===== config.mk =====
export PLATFORM = ihp-sg13g2
export DESIGN_NAME = lcd_write_controller
export DESIGN_NICKNAME = d
export VERILOG_FILES = /design/src/rtl/lcd_write_controller.sv
export SDC_FILE = /design/constraint.sdc
export NUM_CORES = 1
export LEC_CHECK = 0
export BUFFER_PORTS_ARGS = -buffer_cell sg13g2_buf_4
export CAP_MARGIN = 30
export CORE_ASPECT_RATIO = 1.4
export CORE_MARGIN = 20
export CORE_UTILIZATION = 60
export DETAILED_ROUTE_END_ITERATION = 7
export GPL_TIMING_DRIVEN = 0
export PLACE_DENSITY_LB_ADDON = 0.3
export SLEW_MARGIN = 20
export SYNTH_ARGS = -nofsm -noshare
export SYNTH_HDL_FRONTEND = slang
export SYNTH_SLANG_ARGS = --single-unit

===== constraint.sdc =====
create_clock -name clk -period 1.7 [get_ports clk]
set_input_delay 0.255 -clock clk [delete_from_list [all_inputs] [get_ports clk]]
set_output_delay 0.255 -clock clk [all_outputs]
set_load 0.1 [all_outputs]

===== src/rtl/lcd_write_controller.sv =====
`default_nettype none
// ============================================================================
// Module   : lcd_write_controller
// Brief    : HD44780 4-bit write controller: power-on init, then byte writes.
// Revision : 1.0
// ============================================================================
module lcd_write_controller #(
  parameter int P_T_SETUP   = 2,
  parameter int P_T_PULSE   = 12,
  parameter int P_T_HOLD    = 1,
  parameter int P_T_NIBBLE  = 50,
  parameter int P_T_CMD     = 2000,
  parameter int P_T_CLEAR   = 82000,
  parameter int P_T_POWERON = 750000,
  parameter int P_T_INIT1   = 205000,
  parameter int P_T_INIT2   = 5000
) (
  input  logic       clk,
  input  logic       rst_n,
  input  logic       iValid,
  input  logic       iRS,
  input  logic [7:0] iData,
  output logic       oReady,
  output logic       oInitDone,
  output logic       oLCD_E,
  output logic       oLCD_RS,
  output logic       oLCD_RW,
  output logic [3:0] oLCD_Data
);

  localparam int c_cnt_w = 24;

  localparam logic [2:0] c_st_poweron = 3'd0;
  localparam logic [2:0] c_st_setup   = 3'd1;
  localparam logic [2:0] c_st_pulse   = 3'd2;
  localparam logic [2:0] c_st_hold    = 3'd3;
  localparam logic [2:0] c_st_gap     = 3'd4;
  localparam logic [2:0] c_st_idle    = 3'd5;

  localparam logic [3:0] c_last_init = 4'd11;

  logic [2:0]         r_state;
  logic [c_cnt_w-1:0] r_cnt;
  logic [3:0]         r_seq;
  logic               r_init_done;
  logic               r_lower;
  logic               r_rs;
  logic [7:0]         r_byte;
  logic               r_lcd_rs;
  logic [3:0]         r_lcd_data;
  logic [c_cnt_w-1:0] w_gap;

  // Init stream: four single wake-up nibbles, then 0x28, 0x06, 0x0C, 0x01 as nibble pairs.
  function automatic logic [3:0] init_nibble(input logic [3:0] idx);
    case (idx)
      4'd0, 4'd1, 4'd2: init_nibble = 4'h3;
      4'd3, 4'd4:       init_nibble = 4'h2;
      4'd5:             init_nibble = 4'h8;
      4'd7:             init_nibble = 4'h6;
      4'd9:             init_nibble = 4'hC;
      4'd11:            init_nibble = 4'h1;
      default:          init_nibble = 4'h0;
    endcase
  endfunction

  function automatic logic [c_cnt_w-1:0] init_gap(input logic [3:0] idx);
    case (idx)
      4'd0:       init_gap = c_cnt_w'(P_T_INIT1 - 1);
      4'd1:       init_gap = c_cnt_w'(P_T_INIT2 - 1);
      4'd2, 4'd3: init_gap = c_cnt_w'(P_T_CMD - 1);
      4'd11:      init_gap = c_cnt_w'(P_T_CLEAR - 1);
      default:    init_gap = idx[0] ? c_cnt_w'(P_T_CMD - 1) : c_cnt_w'(P_T_NIBBLE - 1);
    endcase
  endfunction

  always_comb begin
    w_gap = c_cnt_w'(P_T_CMD - 1);
    if (!r_init_done)
      w_gap = init_gap(r_seq);
    else if (!r_lower)
      w_gap = c_cnt_w'(P_T_NIBBLE - 1);
    else if (!r_rs && (r_byte == 8'h01 || r_byte == 8'h02))
      w_gap = c_cnt_w'(P_T_CLEAR - 1);
  end

  always_ff @(posedge clk or negedge rst_n) begin
    if (!rst_n) begin
      r_state     <= c_st_poweron;
      r_cnt       <= c_cnt_w'(P_T_POWERON - 1);
      r_seq       <= 4'd0;
      r_init_done <= 1'b0;
      r_lower     <= 1'b0;
      r_rs        <= 1'b0;
      r_byte      <= 8'h00;
      r_lcd_rs    <= 1'b0;
      r_lcd_data  <= 4'h0;
    end else if (r_state != c_st_idle && r_cnt != '0) begin
      r_cnt <= r_cnt - 1'b1;
    end else begin
      case (r_state)
        c_st_poweron: begin
          r_state    <= c_st_setup;
          r_cnt      <= c_cnt_w'(P_T_SETUP - 1);
          r_lcd_data <= init_nibble(4'd0);
        end
        c_st_idle: begin
          if (iValid) begin
            r_state    <= c_st_setup;
            r_cnt      <= c_cnt_w'(P_T_SETUP - 1);
            r_rs       <= iRS;
            r_byte     <= iData;
            r_lower    <= 1'b0;
            r_lcd_rs   <= iRS;
            r_lcd_data <= iData[7:4];
          end
        end
        c_st_setup: begin
          r_state <= c_st_pulse;
          r_cnt   <= c_cnt_w'(P_T_PULSE - 1);
        end
        c_st_pulse: begin
          r_state <= c_st_hold;
          r_cnt   <= c_cnt_w'(P_T_HOLD - 1);
        end
        c_st_hold: begin
          r_state <= c_st_gap;
          r_cnt   <= w_gap;
        end
        c_st_gap: begin
          if (!r_init_done) begin
            if (r_seq == c_last_init) begin
              r_init_done <= 1'b1;
              r_state     <= c_st_idle;
            end else begin
              r_seq      <= r_seq + 4'd1;
              r_lcd_data <= init_nibble(r_seq + 4'd1);
              r_state    <= c_st_setup;
              r_cnt      <= c_cnt_w'(P_T_SETUP - 1);
            end
          end else if (!r_lower) begin
            r_lower    <= 1'b1;
            r_lcd_data <= r_byte[3:0];
            r_state    <= c_st_setup;
            r_cnt      <= c_cnt_w'(P_T_SETUP - 1);
          end else begin
            r_state <= c_st_idle;
          end
        end
        default: begin
          r_state <= c_st_poweron;
          r_cnt   <= c_cnt_w'(P_T_POWERON - 1);
        end
      endcase
    end
  end

  assign oReady    = (r_state == c_st_idle);
  assign oInitDone = r_init_done;
  assign oLCD_E    = (r_state == c_st_pulse);
  assign oLCD_RS   = r_lcd_rs;
  assign oLCD_RW   = 1'b0;
  assign oLCD_Data = r_lcd_data;

endmodule
`default_nettype wire


==> results.md, run 1 <==
* Clock Skews at about 0.0036 ns
* Max-cap violations at 0
* Die area at about 18,000 sq um
* Final period util at 99.32%
* Synth-to-Final Area Change at 15.91%
* Final hold slack at 0.2111 ns
* Worst-path clk slew at 0.05 ns
* Compound-Gate Fraction of Synth Area at 18.03%
* Largest family of logic cells by synthesized area: simple AND/OR/NAND/NOR gates
* Starting Density at a little over three fifths
* # DRC at 0
* VDD IR max at 0.003774 V
* Setup Slack @ Placement at -0.4205 ns
* Initial antenna violation count at 0
* Mux share of post-synthesis cell area at 4.875%
* Flops & latches, synth at 46
* First-pass GRT wire length at approximately 17 mm
* Synthesized-area fraction occupied by xor and xnor cells at about 2.2%
* Post-route design area at 6040 sq um
* Dpl cell area at 5697 sq um
* Row cnt at 28
* Simple-gate portion of the synthesized area at 25.63%
* Core Area at 8281 sq um
* First DRT Iteration DRCs at 272
* Crit path max fanout at 8
* Hold Vio Cnt, Final at 0
* Most frequent cells in the layout: o21ai_1 (44), dfrbpq_1 (40), buf_1 (38)
* Clk sinks at 46
* Mean routed wirelength per cell at 27.43 um
* Rel. slew slack at 87.02%
* R2r setup slk at 0.01 ns
* Die Span Y at 150.3 um
* WP data arrival at 1.80 ns
* Most common cell after layout, fill and taps aside: o21ai_1
* Clock Latency Late Sink at 0.24 ns
* Antenna Nets Post-Route at 0
* Num CTS Buffers at 9
* Clock Tree Buf Depth at 2
* Pleak at 174.4 nW
* Crit. End Element: register
* Setup TNS Final at 0 ns
* Yosys warnings at 1
* Port bufs at 19
* Fmax at 592.2 MHz
* Tightest Pin Transition at 0.3255 ns
* Fin. max-slew vios at 0
* GPL Wtd Cong at 0.5159
* Sequential area share after synthesis at 43.25%
* Netlist cell types at 33
* Top Ports at 21
* Status: complete, no violations
* Main area contributors after synthesis: dfrbpq_1 (43%), o21ai_1 (7.7%), a21oi_1 (4.9%)
* Share of cells above drive strength 1 at 16.11%
* Vias in the first global route at between 2,000 and 3,000
* Die Span X at between 100 and 150 um
* # diodes at 0
* Synth Net Count at 361
* Via count at 2,952
* Nets@finish at 428
* Synthesized cell area at 5211 sq um
* Tap cells at 0
* Crit path time final at 1.689 ns
* Largest area contributor in the netlist: dfrbpq_1
* Max-fanout violation count at 0
* Critical path class: register to register
* Required time worst endpoint at between 1.5 and 2 ns
* Yosys top cell area share at 43.25%
* Pre-antenna DRT Iters at 5
* PD cells at 309.9 nW/um^2
* Clock Tree Root: buf_4
* PnR worst setup slack at 0.01149 ns
* Largest net degree at the start of global routing at 9
* Cells after synthesis at 349
* Hold WC Path Type: input port to register
* Setup Viol. Count Final at 0
* Final WL at 11.41 mm
* Syn_area_per_cell at 14.93 sq um
* Dpl hpwl at 8.551 mm
* Type of origin of the critical path: register
* Grt ovf at 0
* CTS tree: built
* Vias per inst at 7.096
* Max H-tree Level at 3
* GRT Resource Usage Total at 9.047%
[synthesized netlist by cell type]
master     n
buf_8      1
nor3_1    17
nor2_2     1
mux2_1    14
buf_2      5
inv_1     18
nor4_2     1
a21o_1    12
nand3_1   20
xor2_1     4
buf_1     17
tielo      1
nand4_1    7
xnor2_1    4
nor2_1    24
nor2b_1    8
dfrbpq_1  46
o21ai_1   44
nand3b_1   6
nand2_1   19
or2_1      5
a221oi_1   4
nor3_2     1
or3_1      4
and4_1     5
buf_4      1
nor2b_2    1
a22oi_1    7
nand2b_1  10
and2_1     8
and3_1     2
nor4_1     4
a21oi_1   28
[worst paths after layout]
path | cells past startpoint | end | start
worst max register to register | 11 | oLCD_Data[3] | r_cnt[8]
min in group asynchronous | 2 | r_byte[3] | rst_n
worst max-delay path | 11 | oLCD_Data[3] | r_cnt[8]
worst min register to register | 2 | r_cnt[23] | r_cnt[23]
max in group asynchronous | 3 | r_seq[1] | rst_n
worst min-delay path | 2 | r_byte[1] | iData[1]
[metrics by stage]
step / total power [mW] / utilization (%) / std cells
2_1_floorplan: 1.425 / - / 349
4_1_cts: 1.883 / 71.74 / 413
6_report: 1.872 / 72.94 / 416
3_5_place_dp: 1.458 / 68.80 / 397
3_3_place_gp: 1.451 / 66.26 / 368
5_1_grt: 1.922 / 72.94 / 416
[cell type report]
type / count / area (sq um)
fill: 400 / 2241
tie: 1 / 7.258
inverter: 18 / 99.79
multi-input combinational: 260 / 2665
timing repair buffer: 56 / 647.7
clock buffer: 9 / 130.6
buffer: 24 / 214.1
sequential: 46 / 2264
clock inverter: 2 / 10.89
[registers in the layout, summed over array words and instances (netlist names)]
register / flops
r_cnt: 24
r_byte: 8
oLCD_Data: 4
r_seq: 4
r_state: 3
oInitDone: 1
oLCD_RS: 1
r_lower: 1
[power breakdown]
group	internal (mW)	switching, mW
logic	0.0156	0.0239
clock network	0.198	0.233
registers	1.40	0
total	1.62	0.256
[worst max-delay path, stage by stage, from the launching register on]
cell      delay, ns
dfrbpq_2       0.21
nor2b_2        0.12
and4_1         0.18
buf_2          0.09
buf_2          0.12
nand4_1        0.15
buf_4          0.14
buf_1          0.07
o21ai_1        0.10
nand3b_1       0.12
buf_4          0.12
mux2_1         0.14
[timing repair]
item	4_1_cts	5_1_grt
setup buffers	5	3
pin swaps	2	3
resized for setup	16	20
hold buffers	0	0
gates cloned	0	0
setup endpoints to repair	28	29
[cells by family (layout without fill, tap and decap cells)]
family / count (synthesis) / after routing
other: 1 / 1
flip-flops: 46 / 46
AND/OR/NAND/NOR: 143 / 143
XOR/XNOR: 8 / 8
buffers and inverters: 42 / 109
AO/OA/AOI/OAI: 95 / 95
multiplexers: 14 / 14
[per-layer routing]
metal	GRT usage, %	vias up	routed length [um]
Metal5	0	-	10
Metal4	0.3553	2	1042
Metal3	11.90	163	4327
Metal2	25.96	1382	6031
Metal1	-	1405	-
Power figures use the tool's default switching activity.
==> run 2: changes to the inputs <==
--- a/config.mk
+++ b/config.mk
@@ -9,7 +9,7 @@
 export CAP_MARGIN = 30
 export CORE_ASPECT_RATIO = 1.4
 export CORE_MARGIN = 20
-export CORE_UTILIZATION = 60
+export CORE_UTILIZATION = 55
 export DETAILED_ROUTE_END_ITERATION = 7
 export GPL_TIMING_DRIVEN = 0
 export PLACE_DENSITY_LB_ADDON = 0.3
==> constraint.sdc (replaced) <==
create_clock -name clk -period 1.5 [get_ports clk]
set_input_delay 0.225 -clock clk [delete_from_list [all_inputs] [get_ports clk]]
set_output_delay 0.225 -clock clk [all_outputs]
set_load 0.1 [all_outputs]
==> results.md, run 2 (synthesized netlist as in run 1, its figures left out) <==
* Die Span Y at 155.2 um
* Buffers & Inverters on Critical Path at 6
* Dpl hpwl at about 8.3 mm
* Crit path time final at 1.590 ns
* Share of cells above drive strength 1 at 19.20%
* GPL Wtd Cong at 0.5059
* Clock Tree Root: buf_4
* Setup Slack @ Placement at -0.6126 ns
* Finished Core Util at 72.58%
* Clk sinks at 46
* First-pass GRT wire length at between 15 and 20 mm
* CP cell instances: nand4_1 -> buf_2 -> nor3_2 -> buf_4 -> buf_8 -> and4_1 -> buf_8 -> buf_16 -> buf_1 -> nor3_2 -> a22oi_1 -> o21ai_1
* First DRT Iteration DRCs at ~280
* Setup Viol. Count Final at 25
* Tightest Pin Transition at 0.2759 ns
* Largest net degree at the start of global routing at 9
* Crit. End Element: register
* Antenna Nets Post-Route at 0
* Core Area at 8998 sq um
* Final period util at 106.0%
* VDD IR max at 0.003569 V
* Biggest regs: r_cnt: 24 flops, r_byte: 8 flops
* Hold EP: r_byte[0]
* Pleak at 206.6 nW
* Final WL at 12.02 mm
* Rel. slew slack at 88.99%
* Top Ports at 21
* Max H-tree Level at 3
* Vias per inst at 6.940
* Slowest CP cell: dfrbpq_2
* Clock Latency Late Sink at 0.23 ns
* Critical path class: register to register
* Clock Skews at 0.004581 ns
* Worst-path clk slew at ~0.050 ns
* Fin. max-slew vios at 0
* Biggest register: r_cnt
* R2r endpoint: r_cnt[14]
* Initial antenna violation count at 0
* PnR worst setup slack at -0.09030 ns
* # DRC at 0
* Fmax at 628.8 MHz
* Metal3 routed WL at around 4.5 mm
* Vias in the first global route at around 2,700
* Hold WC Path Type: input port to register
* R2r setup slk at -0.09 ns
* Most frequent cells in the layout: buf_1 (63), o21ai_1 (44), dfrbpq_1 (39)
* Worst Reg-to-Reg Cells at 12
* Failing checks: negative setup slack
* DP Cell Count at a little under 400
* PD cells at 324.4 nW/um^2
* CTS tree: built
* Max-fanout violation count at 0
* Hold Vio Cnt, Final at 0
* Fillers at approximately 400
* Max FFs per register at 24
* Most common cell after layout, fill and taps aside: buf_1
* Crit path max fanout at 6
* Delay-heaviest family, CP: buffers and inverters
* Type of origin of the critical path: register
* Die Span X at 122.3 um
* Nets@finish at 460
* Port bufs at 19
* WP data arrival at 1.70 ns
* Tap cells at 0
* Hold depth at 2
* Row cnt at 29
* Crit-path max cell delay at 0.20 ns
* Via count at around 3,100
* Grt ovf at 0
* DR WL Metal4 at 1.409 mm
* Clock Tree Buf Depth at 2
* Max-cap violations at 0
* Starting Density at 57.91%
* Mean routed wirelength per cell at 26.84 um
* Num CTS Buffers at 9
* GRT Resource Usage Total at between 8 and 9%
* Min-delay src: iData[0]
* Required time worst endpoint at approximately 1.6 ns
* # diodes at 0
* Status: complete, but fails checks
* Die area at roughly 19,000 sq um
* FF-to-FF Start: r_cnt[1]
* Pre-antenna DRT Iters at 5
* RSZ-0062 raised after global routing: true
* Non-filler cells in the finished layout at between 400 and 500
* DRT Metal2 WL at 6.023 mm
* Synth-to-Final Area Change at 25.31%
run 2: cell count changes in the layout (fill, tap and decap cells not counted), sizes merged:
cell,previous run,this run
buf,89,121
run 2: cell type report:
type / count / area (sq um) / area share (%)
clock buffer: 9 / 130.6 / 2.001
buffer: 23 / 237.7 / 3.640
multi-input combinational: 260 / 2722 / 41.68
tie: 1 / 7.258 / 0.1111
timing repair buffer: 89 / 1056 / 16.17
sequential: 46 / 2266 / 34.70
inverter: 18 / 99.79 / 1.528
clock inverter: 2 / 10.89 / 0.1667
run 2: per-stage QoR:
stage / power, mW / area (sq um) / TNS [ns] / hold slack (ns)
after floorplan: 1.615 / 5213 / 0 / 0.2556
after global placement: 1.645 / 5489 / -3.287 / 0.2711
after detailed placement: 1.652 / 5699 / -11.85 / 0.2721
after CTS: 2.129 / 6165 / 0 / 0.1703
after global routing: 2.171 / 6530 / -1.963 / 0.1572
final: 2.119 / 6530 / -0.8582 / 0.1804
run 2: worst max-delay path by stage:
stage                     depth (start not counted)        end      from
after floorplan                                   8   r_cnt[9]  r_cnt[1]
after global placement                            8   r_cnt[9]  r_cnt[1]
after detailed placement                         11   r_cnt[4]  r_cnt[1]
after CTS                                        12   r_cnt[4]  r_cnt[2]
after global routing                             12  r_cnt[14]  r_cnt[1]
final                                            12  r_cnt[14]  r_cnt[1]
run 2: worst reg2reg max path, delay by kind of cell, from the launching register on:
family,cells,stage delay [ns]
buffers and inverters,6,0.61
AND/OR/NAND/NOR,4,0.49
flip-flops,1,0.20
AO/OA/AOI/OAI,2,0.18
run 2: metal layers:
| layer | part of all wire (%) | vias to the layer above | global-route usage, % |
|---|---|---|---|
| Metal1 | - | 1469 | - |
| Metal2 | 50 | 1427 | 22.15 |
| Metal3 | 38 | 206 | 11.40 |
| Metal4 | 12 | 7 | 0.6595 |
| Metal5 | 0.50 | - | 0 |
run 2: report_power, final:
group | internal (mW) | switching [mW]
Sequential | 1.59 | 0
Clock | 0.224 | 0.261
Combinational | 0.0177 | 0.0264
Total | 1.83 | 0.288
run 2: repair_timing:
item / CTS / global route
pin swaps: 7 / 21
endpoints found under the setup margin: 37 / 31
setup buffers: 15 / 26
resized for setup: 46 / 24
hold buffers: 0 / 0
==> run 3: changes to the inputs <==
--- a/config.mk
+++ b/config.mk
@@ -9,7 +9,8 @@
 export CAP_MARGIN = 30
 export CORE_ASPECT_RATIO = 1.4
 export CORE_MARGIN = 20
-export CORE_UTILIZATION = 55
+export CORE_UTILIZATION = 60
+export CTS_CLUSTER_DIAMETER = 120
 export DETAILED_ROUTE_END_ITERATION = 7
 export GPL_TIMING_DRIVEN = 0
 export PLACE_DENSITY_LB_ADDON = 0.3
==> constraint.sdc (replaced) <==
create_clock -name clk -period 1.55 [get_ports clk]
set_input_delay 0.2325 -clock clk [delete_from_list [all_inputs] [get_ports clk]]
set_output_delay 0.2325 -clock clk [all_outputs]
set_load 0.1 [all_outputs]
==> results.md, run 3 (synthesized netlist as in run 1, its figures left out) <==
* R2r endpoint: r_cnt[10]
* Hold depth at 2
* Most frequent cells in the layout: buf_1 (57), o21ai_1 (44), dfrbpq_1 (41)
* Antenna Nets Post-Route at 0
* Clock Tree Buf Depth at 2
* Net Sw Power at 296.3 uW
* Max FFs per register at 24
* Internal power at 1.770 mW
* # diodes at 0
* First DRT Iteration DRCs at 321
* Type of origin of the critical path: register
* Clock Power Share at 23.6%
* Grt ovf at 0
* Port bufs at 19
* Crit path max fanout at 6
* Final period util at 103.5%
* Tap cells at 0
* Fin. max-slew vios at 0
* Worst Reg-to-Reg Cells at 11
* Top Ports at 21
* Status: complete, but fails checks
* Synth-to-Final Area Change at 22.46%
* Most common cell after layout, fill and taps aside: buf_1
* Final WL at 12.12 mm
* Core Area at approximately 8300 sq um
* Via count at 3,113
* Largest net degree at the start of global routing at 9
* Initial antenna violation count at 0
* Rel. slew slack at 87.95%
* Vias per inst at ~7
* Num CTS Buffers at 9
* Hold EP: oLCD_RS
* Clock Tree Root: buf_4
* Failing checks: negative setup slack
* Die area at 17,850 sq um
* Min-delay src: iRS
* Gate power share at roughly 2.1%
* Clock Latency Late Sink at 0.24 ns
* Critical path class: register to register
* Row cnt at 28
* Max-fanout violation count at 0
* Dpl hpwl at 8.511 mm
* Die Span X at 118.8 um
* Required time worst endpoint at 1.66 ns
* FF-to-FF Start: r_cnt[1]
* Hold WC Path Type: input port to register
* Starting Density at a little over three fifths
* R2r setup slk at -0.05 ns
* Share of cells above drive strength 1 at 17.05%
* Crit path time final at ~1.6 ns
* Net Sw Frac at 14.34%
* Max H-tree Level at 3
* Hold buffer count at cts at 0
* Max-cap violations at 0
* Hold Vio Cnt, Final at 0
* Final hold slack at around 0.18 ns
* Sequential power share at 74.3%
* WP data arrival at 1.71 ns
* Die Span Y at 150.3 um
* Fmax at 623.5 MHz
* Pleak at 165.8 nW
* PnR worst setup slack at -0.05388 ns
* GRT Resource Usage Total at 9.233%
* Setup Viol. Count Final at 7
* Pre-antenna DRT Iters at 4
* Clk sinks at 46
* Crit. End Element: register
* # DRC at 0
* Worst-path clk slew at 0.05 ns
* Finished Core Util at 77.06%
* Nets@finish at 452
* Biggest register: r_cnt
* Tightest Pin Transition at between 0.3 and 0.4 ns
* RSZ-0062 raised after global routing: true
* GPL Wtd Cong at around 0.52
* Vias in the first global route at 2,805
* Clock Skews at 0.008748 ns
* PD cells at around 320 nW/um^2
* VDD IR max at 0.007028 V
* Mean routed wirelength per cell at between 20 and 30 um
* Biggest regs: r_cnt: 24 flops, r_byte: 8 flops
* First-pass GRT wire length at ~18 mm
* CTS tree: built
==> run 3: changes by cell type in the layout (fill, tap and decap cells not counted), moves of 2 or more <==
cell	before	now
buf_1	63	57
nor2_2	3	1
a21oi_1	25	27
dfrbpq_1	39	41
nor2_1	22	24
a21oi_2	3	1
buf_8	13	9
dfrbpq_2	7	5
==> run 3: repair_timing <==
item | CTS | global route
setup buffers | 12 | 22
resized for setup | 36 | 18
setup endpoints to repair | 36 | 29
pin swaps | 6 | 14
==> run 3: worst max path at each step <==
stage,depth (start not counted),slack [ns],startpoint,to
after detailed placement,11,-0.61,r_cnt[1],r_cnt[4]
after global routing,10,-0.10,r_cnt[15],r_cnt[7]
after global placement,8,-0.18,r_cnt[1],r_cnt[5]
after floorplan,8,0.17,r_cnt[1],r_cnt[9]
final,11,-0.05,r_cnt[1],r_cnt[10]
after CTS,11,0.006,r_cnt[8],r_cnt[5]
==> run 3: final cells by class <==
cell class              instances  area, sq um
plain buffers                  23        217.7
multi-input cells             260         2691
clock inverters                 2        10.89
inverters                      18        99.79
repair buffers                 81        961.6
flip-flops and latches         46         2263
tie cells                       1        7.258
fillers                       346         1900
clock buffers                   9        130.6
==> run 3: power groups by stage <==
stage	registers, mW	clock network (mW)	logic [mW]
after floorplan	1.56	0	0.00608
after global routing	1.53	0.538	0.0465
final	1.54	0.487	0.0433
after global placement	1.56	0	0.0365
after detailed placement	1.56	0	0.0425
after CTS	1.54	0.492	0.0429
==> run 3: metal layers <==
layer | part of all wire, % | GRT usage [%] | up-vias | routed length (um)
Metal5 | 0.46 | 0 | - | 56
Metal3 | 36 | 12.00 | 238 | 4319
Metal4 | 14 | 0.7926 | 11 | 1715
Metal2 | 50 | 26.26 | 1413 | 6023
Metal1 | - | - | 1451 | -
==> run 3: worst max-delay path, cell delays in order (launching register included) <==
cell      delay (ns)
dfrbpq_2        0.20
nand4_1         0.14
buf_4           0.12
nor3_2          0.13
buf_4           0.14
buf_8           0.07
and4_1          0.19
buf_8           0.10
o21ai_1         0.14
buf_1           0.11
nand3_1         0.05
nand3_1         0.09
==> run 3: metrics by stage <==
stage	area (sq um)	worst slack (ns)	power, mW	instances	setup TNS [ns]
after floorplan	5213	0.1691	1.563	349	0
after global placement	5489	-0.1842	1.592	368	-3.465
after detailed placement	5692	-0.6064	1.598	396	-11.62
after CTS	6087	0.005818	2.071	419	0
after global routing	6381	-0.1043	2.118	440	-0.8289
final	6381	-0.05388	2.067	440	-0.1610
